## src/rtl/booth_pp_gen.sv

```systemverilog
// Radix-4 Booth partial-product generator: S1 registers the operands, S2 registers
// the recoded rows and the per-row +1 corrections that feed the 4:2 compressor tree.
module booth_pp_gen #(
  parameter  int WIDTH = 16,
  localparam int NPP   = WIDTH / 2
) (
  input  logic                       clk,
  input  logic                       rst_n,
  input  logic                       in_valid,
  output logic                       in_ready,
  input  logic [WIDTH-1:0]           a,
  input  logic [WIDTH-1:0]           b,
  output logic                       pp_valid,
  input  logic                       pp_ready,
  output logic [NPP*(WIDTH+1)-1:0]   pp_rows,
  output logic [NPP-1:0]             pp_neg
);

  localparam int RW = WIDTH + 1;

  logic                 s1_valid_q, s1_valid_d;
  logic [WIDTH-1:0]     a_q, a_d;
  logic [WIDTH-1:0]     b_q, b_d;
  logic                 s2_valid_q, s2_valid_d;
  logic [NPP*RW-1:0]    rows_q, rows_d;
  logic [NPP-1:0]       neg_q, neg_d;
  logic                 s1_adv, s2_adv;

  logic [WIDTH:0]       b_ext;
  logic [2:0]           trip;
  logic [RW-1:0]        mag;
  logic                 negd;
  logic [NPP*RW-1:0]    enc_rows;
  logic [NPP-1:0]       enc_neg;

  // b[-1] is the implicit zero below the LSB.
  assign b_ext = {b_q, 1'b0};

  always_comb begin
    enc_rows = '0;
    enc_neg  = '0;
    trip     = '0;
    mag      = '0;
    negd     = 1'b0;
    for (int i = 0; i < NPP; i++) begin
      trip = b_ext[2*i +: 3];
      case (trip)
        3'b001, 3'b010: begin mag = {a_q[WIDTH-1], a_q}; negd = 1'b0; end
        3'b011:         begin mag = {a_q, 1'b0};         negd = 1'b0; end
        3'b100:         begin mag = {a_q, 1'b0};         negd = 1'b1; end
        3'b101, 3'b110: begin mag = {a_q[WIDTH-1], a_q}; negd = 1'b1; end
        default:        begin mag = '0;                  negd = 1'b0; end
      endcase
      // Negative digits use one's complement here; the +1 travels on pp_neg.
      enc_rows[i*RW +: RW] = negd ? ~mag : mag;
      enc_neg[i]           = negd;
    end
  end

  always_comb begin
    s2_adv     = !s2_valid_q || pp_ready;
    s1_adv     = !s1_valid_q || s2_adv;
    s1_valid_d = s1_valid_q;
    a_d        = a_q;
    b_d        = b_q;
    s2_valid_d = s2_valid_q;
    rows_d     = rows_q;
    neg_d      = neg_q;
    if (s1_adv) begin
      s1_valid_d = in_valid;
      if (in_valid) begin
        a_d = a;
        b_d = b;
      end
    end
    if (s2_adv) begin
      s2_valid_d = s1_valid_q;
      if (s1_valid_q) begin
        rows_d = enc_rows;
        neg_d  = enc_neg;
      end
    end
  end

  always_ff @(posedge clk) begin
    if (!rst_n) begin
      s1_valid_q <= 1'b0;
      a_q        <= '0;
      b_q        <= '0;
      s2_valid_q <= 1'b0;
      rows_q     <= '0;
      neg_q      <= '0;
    end else begin
      s1_valid_q <= s1_valid_d;
      a_q        <= a_d;
      b_q        <= b_d;
      s2_valid_q <= s2_valid_d;
      rows_q     <= rows_d;
      neg_q      <= neg_d;
    end
  end

  assign in_ready = s1_adv;
  assign pp_valid = s2_valid_q;
  assign pp_rows  = rows_q;
  assign pp_neg   = neg_q;

endmodule
```

## config.mk

```make
export PLATFORM = asap7
export DESIGN_NAME = booth_pp_gen
export DESIGN_NICKNAME = d
export VERILOG_FILES = /design/src/rtl/booth_pp_gen.sv
export SDC_FILE = /design/constraint.sdc
export NUM_CORES = 1
export LEC_CHECK = 0
export BUFFER_PORTS_ARGS = -buffer_cell BUFx2_ASAP7_75t_R
export CORE_MARGIN = 1.5
export CORE_UTILIZATION = 50
export CORNER = BC
export CTS_BUF_LIST = BUFx4_ASAP7_75t_R BUFx8_ASAP7_75t_R BUFx16f_ASAP7_75t_R
export DETAILED_ROUTE_END_ITERATION = 16
export PLACE_DENSITY = 0.72
export SETUP_SLACK_MARGIN = 40.0
export SYNTH_ARGS = -nofsm -noshare
export SYNTH_HDL_FRONTEND = slang
export SYNTH_SLANG_ARGS = --single-unit
```

## constraint.sdc

```tcl
# times in ps, capacitances in fF
create_clock -name clk -period 295 [get_ports clk]
set_clock_uncertainty 15 [all_clocks]
set_input_delay 14.75 -clock clk [delete_from_list [all_inputs] [get_ports clk]]
set_output_delay 14.75 -clock clk [all_outputs]
set_load 0.5 [all_outputs]
```

==> results of run 1 <==
## cell families (layout without fill, tap and decap cells)
logic type             count (synthesis)  in the layout  synth area share, %
buffers and inverters                372            650                 13.2
AO/OA/AOI/OAI                        617            617                 36.8
flip-flops                           178            178                 28.7
XOR/XNOR                              68             68                 6.13
AND/OR/NAND/NOR                      304            304                 15.2
## layout by cell type (no fill, tap or decap)
cell type    n
AO21x1      57
XOR2x2      55
AO32x1      60
AND3x1       4
BUFx3       42
AOI21x1      3
DFFHQNx1   177
NOR2x2       9
BUFx12f      1
BUFx2      384
OR3x1      131
AND2x2      52
BUFx8        3
INVx5        2
NAND2x2      1
OR2x2       64
INVx2        7
XNOR2x1      3
INVx1      176
NAND3x1      4
DFFHQNx2     1
BUFx6f       7
INVx4        1
BUFx5        1
INVx3        4
XNOR2x2      1
NOR2x1      19
OAI21x1     46
BUFx16f     18
OA222x2     15
NAND2x1     20
BUFx4        4
OA21x2     298
OA211x2    113
XOR2x1       9
AO21x2      25
## final cells by class
cell class / instances / area share [%]
Multi-Input combinational cell: 989 / 50.1
Tap cell: 138 / 1.92
Clock inverter: 6 / 0.230
Timing Repair Buffer: 435 / 15.8
Sequential cell: 178 / 24.8
Clock buffer: 25 / 3.20
Inverter: 184 / 3.92
## layer usage
metal	wire length, um	vias up	share of wire (%)
M1	-	5801	-
M2	1790	8261	37
M3	2400	1061	50
M4	519	161	11
M5	133	2	2.7
M6	0	0	0
M7	0	-	0
## worst min-delay path: stages
cell and delay [ps]:
BUFx2 10, BUFx2 12, BUFx2 12, BUFx2 13, BUFx2 13, OA211x2 21
BUFx2 13
## flip-flops by register name (all words and copies together) (netlist names)
name and count:
a_q 16, b_q 16, pp_neg 8, pp_rows 136, pp_valid 1, s1_valid_q 1
## where the power goes
group | internal [mW] | switching [mW]
sequential | 1.00 | 0.0624
combinational | 0.468 | 0.387
clock | 0.671 | 0.403
## metrics by stage
step	utilization [%]	area (um^2)	total power, mW	std cells	setup slack, ps
after floorplan	-	181	1.77	1539	92.2
after global placement	53.0	187	1.87	1719	39.2
after detailed placement	53.0	187	1.88	1720	52.4
after CTS	59.3	209	2.99	1955	44.2
after global routing	59.3	209	3.07	1955	40.7
final	59.3	209	2.99	1955	28.8
## path summary, 6_finish.rpt
| kind | startpoint | endpoint | slack, ps | cells past startpoint |
|---|---|---|---|---|
| hold / removal | b[6] | b_q[6]$_SDFFE_PN0P_ | 1 | 7 |
| setup reg to reg | pp_valid$_SDFFE_PN0P_ | pp_rows[68]$_SDFFE_PN0P_ | 29 | 6 |
| hold reg to reg | pp_neg[0]$_SDFFE_PN0P_ | pp_neg[0]$_SDFFE_PN0P_ | 34 | 2 |
| setup / recovery | pp_valid$_SDFFE_PN0P_ | pp_rows[68]$_SDFFE_PN0P_ | 29 | 6 |
## what timing repair did
item,4_1_cts,5_1_grt
resized for setup,1,3
hold buffers,204,0
hold endpoints to repair,78,0
endpoints found under the setup margin,1,39
==> results_dict.tcl, run 1 <==
set metrics [dict create \
    outcome "complete, no violations" \
    async_reset_ff_share_pct 0 \
    finalWirelength_um 4850 \
    area_delta_synth_final_pct 15.9 \
    yosys_most_used_dff "DFFHQNx1" \
    ys_ff_latch 178 \
    synthDistinctLibCells 29 \
    tightest_slew_ps 203 \
    vias_per_cell 7.82 \
    synth_area_um2 181 \
    root_buffer "BUFx4" \
    yosysTopAreaCellShare_pct 28.7 \
    yosys_warnings 1 \
    synth_area_per_cell_um2 0.117 \
    start_util_pct 51.2 \
    drv_cap 0 \
    seq_area_frac_synth_pct 28.7 \
    wl_per_cell_um 2.48 \
    synthTopCellsByArea "DFFHQNx1 29%, OA21x2 17%, OA211x2 7.3%" \
    criticalPathCategory "reg2reg" \
    dieArea_um2 484 \
    clock_latency_ps 81 \
    hold_ws_ps 1.44 \
    path_delay_family "simple AND/OR/NAND/NOR gates" \
    powerDensity_nw_per_um2 14300 \
    relSlewSlack_pct 36.5 \
    path_buf_inv 2 \
    grt_util_m2_pct 27.1 \
    layout.nets 1841 \
    grt_pass1_vias 13600 \
    m3_usage_pct 24.3 \
    ioPinCount 182 \
    cp_slowest_cell "DFFHQNx1" \
    rows 69 \
    synthesis.nets 1575 \
    yosysTopAreaCell "DFFHQNx1" \
    vias 15300 \
    clock_path_buffers 2 \
    crit_arrival_ps 322 \
    crit_top_cell "NOR2x2" \
    coreArea_um2 353 \
    busiest_layer "M2" \
    drt_iter0_drc 477 \
    gp_congestion 0.567 \
    syn-instance-count 1539 \
    clkTransAtPathRegs_ps 13 \
    fmax_ghz 3.76 \
    cts_tree "built" \
    grtUsageTotal_pct 11.8 \
    layout-drive-gt1-share_pct 61.0 \
    drc 0 \
    setup-tns-final_ps 0 \
    netlist_top_cells_count "298 x OA21x2, 178 x DFFHQNx1, 176 x INVx1" \
    synth_most_common_cell "OA21x2" \
    hold_class "in2reg" \
    grt_util_m4_pct 3.36 \
    critical_path_peak_fanout 75 \
    cts_setup_buffers 0 \
    crit_required_ps 351 \
    dp_hpwl_um 3020 \
    grt_max_degree 76 \
    antenna_left 0 \
    diodes 0 \
    regArea_um2 51.9 \
    fill_cells 1871 \
    leakage_nw 143 \
    port_buffers 181 \
    peakVddDrop_v 0.00721 \
    die_h_um 22.0 \
    dieWidth_um 22.0 \
    cpPeakStageDelay_ps 46 \
    worstPathCellList "NOR2x2 -> BUFx2 -> NOR2x2 -> BUFx6f -> NAND2x1 -> OA211x2" \
    grt_pass1_wl_um 7380 \
    htree_levels 4 \
    setup_viol_count_final 0 \
    cp-start-kind "flip-flop" \
    clock-sinks 178 \
    grt_overflow 0 \
    dr.pass1.iters 5 \
    end_kind "flip-flop" \
    period_minus_slack_ps 266 \
    finalHoldViolations 0 \
    multi_input_area_um2 105 \
    finalMaxSlewViolations 0 \
    post-route-period-util_pct 90.2 \
    rsz0062_at_grt "no" \
    cts_buffers 17 \
]
(Power assumes the default switching activity.)
==> inputs of run 2 (changes only) <==
--- a/config.mk
+++ b/config.mk
@@ -5,13 +5,13 @@
 export SDC_FILE = /design/constraint.sdc
 export NUM_CORES = 1
 export LEC_CHECK = 0
+export ABC_AREA = 1
 export BUFFER_PORTS_ARGS = -buffer_cell BUFx2_ASAP7_75t_R
 export CORE_MARGIN = 1.5
-export CORE_UTILIZATION = 50
+export CORE_UTILIZATION = 43
 export CORNER = BC
 export CTS_BUF_LIST = BUFx4_ASAP7_75t_R BUFx8_ASAP7_75t_R BUFx16f_ASAP7_75t_R
 export DETAILED_ROUTE_END_ITERATION = 16
-export PLACE_DENSITY = 0.72
 export SETUP_SLACK_MARGIN = 40.0
 export SYNTH_ARGS = -nofsm -noshare
 export SYNTH_HDL_FRONTEND = slang
==> run 2 against run 1 <==
Wire length is 9.1% higher. First-iteration DRC count is 55% lower. Synthesized cell count is 4.7% higher. Register-to-register slack better by 22 ps. Via count is 1.9% lower. Utilization is 8.4 points lower. Cell count is 8.0% higher. Critical path depth is 1 lower. Clock power hardly changed. Critical endpoint is now pp_rows[62]$_SDFFE_PN0P_. Largest cell class unchanged. Largest power group unchanged.
==> results_dict.tcl, run 2 <==
set metrics [dict create \
    outcome "complete, no violations" \
    seq_area_frac_synth_pct 26.9 \
    dp_hpwl_um 3490 \
    fmax_ghz 4.10 \
    async_reset_ff_share_pct 0 \
    syn-instance-count 1612 \
    rows 77 \
    vias_per_cell 7.10 \
    yosysTopAreaCell "DFFHQNx1" \
    area_delta_synth_final_pct 16.0 \
    synth_most_common_cell "AOI21x1" \
    start_util_pct 43.9 \
    cts-resized-gates 0 \
    crit_path_end "pp_rows[62]$_SDFFE_PN0P_" \
    critical_path_peak_fanout 15 \
    path_delay_family "simple AND/OR/NAND/NOR gates" \
    mostFrequentLayoutCells "404 x BUFx2, 234 x AOI21x1, 210 x OAI21x1" \
    clock_latency_ps 83 \
    dpl-instance-area_um2 200 \
    crit_required_ps 349 \
    grt_overflow 0 \
    synthDistinctLibCells 35 \
    crit_arrival_ps 298 \
    yosys_most_used_dff "DFFHQNx1" \
    post-route-period-util_pct 82.7 \
    largest_reg_flops 136 \
    fill_cells 2448 \
    fin_area_um2 224 \
    die_h_um 24.2 \
    hold_class "in2reg" \
    yosys_warnings 1 \
    powerDensity_nw_per_um2 13800 \
    total_power_mw 3.09 \
    cp_slowest_cell "DFFHQNx1" \
    crit_top_cell "NOR2x2" \
    path_buf_inv 1 \
    setup-tns-final_ps 0 \
    wl_per_cell_um 2.50 \
    root_buffer "BUFx4" \
    dieArea_um2 584 \
    synth_area_um2 193 \
    tightest_slew_ps 165 \
    cpPeakStageDelay_ps 72 \
    finalHoldViolations 0 \
    cp-start-kind "flip-flop" \
    worstRegToRegCells 5 \
    grt_max_degree 95 \
    path_depth 5 \
    port_buffers 181 \
    drv_cap 0 \
    antenna_left 0 \
    peakVddDrop_v 0.00568 \
    synthTopCellsByArea "DFFHQNx1 27%, AOI21x1 14%, OAI21x1 13%" \
    dieWidth_um 24.2 \
    synthesis.nets 1648 \
    grt_pass1_wl_um 7870 \
    hold_ws_ps 1.54 \
    ys_ff_latch 178 \
    finalMaxSlewViolations 0 \
    coreArea_um2 439 \
    netlist_top_cells_count "234 x AOI21x1, 210 x OAI21x1, 198 x INVx1" \
    clock_path_buffers 2 \
    startpoint "b_q[5]$_SDFFE_PN0P_" \
    layout.nets 1980 \
    layout-drive-gt1-share_pct 32.3 \
    htree_levels 4 \
    dr.pass1.iters 4 \
    end_kind "flip-flop" \
    final_common_cell "BUFx2" \
    finalWirelength_um 5290 \
    clock-sinks 178 \
    cts_setup_buffers 0 \
    period_minus_slack_ps 244 \
    diodes 0 \
    leakage_nw 132 \
    drc 0 \
    setup_viol_count_final 0 \
    regArea_um2 51.9 \
    grt_pass1_vias 13800 \
    ioPinCount 182 \
    cts_buffers 17 \
    r2r_setup_slack_ps 51 \
    synth_area_per_cell_um2 0.120 \
    criticalPathCategory "reg2reg" \
    relSlewSlack_pct 48.5 \
    rsz0062_at_grt "no" \
    multi_input_area_um2 115 \
    cts_tree "built" \
    grtUsageTotal_pct 10.7 \
    vias 15000 \
    gp_congestion 0.576 \
    r2r_end "pp_rows[62]$_SDFFE_PN0P_" \
    r2r-start "b_q[5]$_SDFFE_PN0P_" \
    clkTransAtPathRegs_ps 15 \
    worstPathCellList "NOR2x2 -> NOR2x1 -> INVx1 -> AND2x2 -> NOR2x2" \
    yosysTopAreaCellShare_pct 26.9 \
    drt_iter0_drc 214 \
]
-- run 2: cell count changes after synthesis, sizes merged, moves of 63 or more --
cell / change
AOI21: +231
OA21: -275
NOR2: +191
OR2: -63
OR3: -131
NAND2: +107
OA211: -111
OAI21: +164
-- run 2: logic make-up (layout without fill, tap and decap cells) --
kind of cell,after synthesis,after routing,share of synthesized area [%]
xor+xnor,7,7,0.582
buf+inv,357,701,13.3
simple gates,464,465,24.5
flops,178,178,26.9
compound gates,606,606,34.7
-- run 2: metrics by stage --
stage	instances	setup WS (ps)	util, %
6_report	2111	50.9	51.0
2_1_floorplan	1612	99.7	-
3_5_place_dp	1854	60.2	45.5
3_3_place_gp	1854	60.4	45.5
5_1_grt	2111	45.2	51.0
4_1_cts	2109	57.7	50.9
-- run 2: layout make-up --
type / count / area share, %
clock buffers: 26 / 3.11
clock inverters: 6 / 0.189
inverters: 219 / 4.50
multi-input cells: 1078 / 51.6
flip-flops and latches: 178 / 23.2
well taps: 154 / 2.01
repair buffers: 450 / 15.4
-- run 2: per-layer routing --
metal,global-route usage (%),wire length (um),up-vias
M5,2.36,159,0
M6,0,0,0
M3,21.4,2520,822
M7,0,0,-
M2,25.4,2130,8191
M1,-,-,5832
M4,2.94,481,143
-- run 2: worst reg2reg max path: cells and delay by family (launching register included) --
family / cells / stage delay, ps
AND/OR/NAND/NOR: 4 / 98
flip-flops: 1 / 72
buffers and inverters: 1 / 46
-- run 2: repair_timing --
item | in CTS | in global routing
hold buffers | 223 | 0
setup endpoints to repair | 0 | 15
hold endpoints to repair | 166 | 0
-- run 2: worst min-delay path by stage --
stage,startpoint,endpoint,slack (ps),depth (start not counted)
3_5_place_dp,b[12],b_q[12]$_SDFFE_PN0P_,14,3
6_report,a[14],a_q[14]$_SDFFE_PN0P_,2,9
5_1_grt,b[5],b_q[5]$_SDFFE_PN0P_,1,9
2_1_floorplan,a[0],a_q[0]$_SDFFE_PN0P_,1,2
3_3_place_gp,b[12],b_q[12]$_SDFFE_PN0P_,14,3
4_1_cts,b[5],b_q[5]$_SDFFE_PN0P_,0.01,9
-- run 2: where the power goes --
part           internal [mW]  total, mW  switching [mW]
clock                  0.694       1.10           0.409
combinational          0.361      0.916           0.555
sequential              1.01       1.07          0.0655
total                   2.06       3.09            1.03
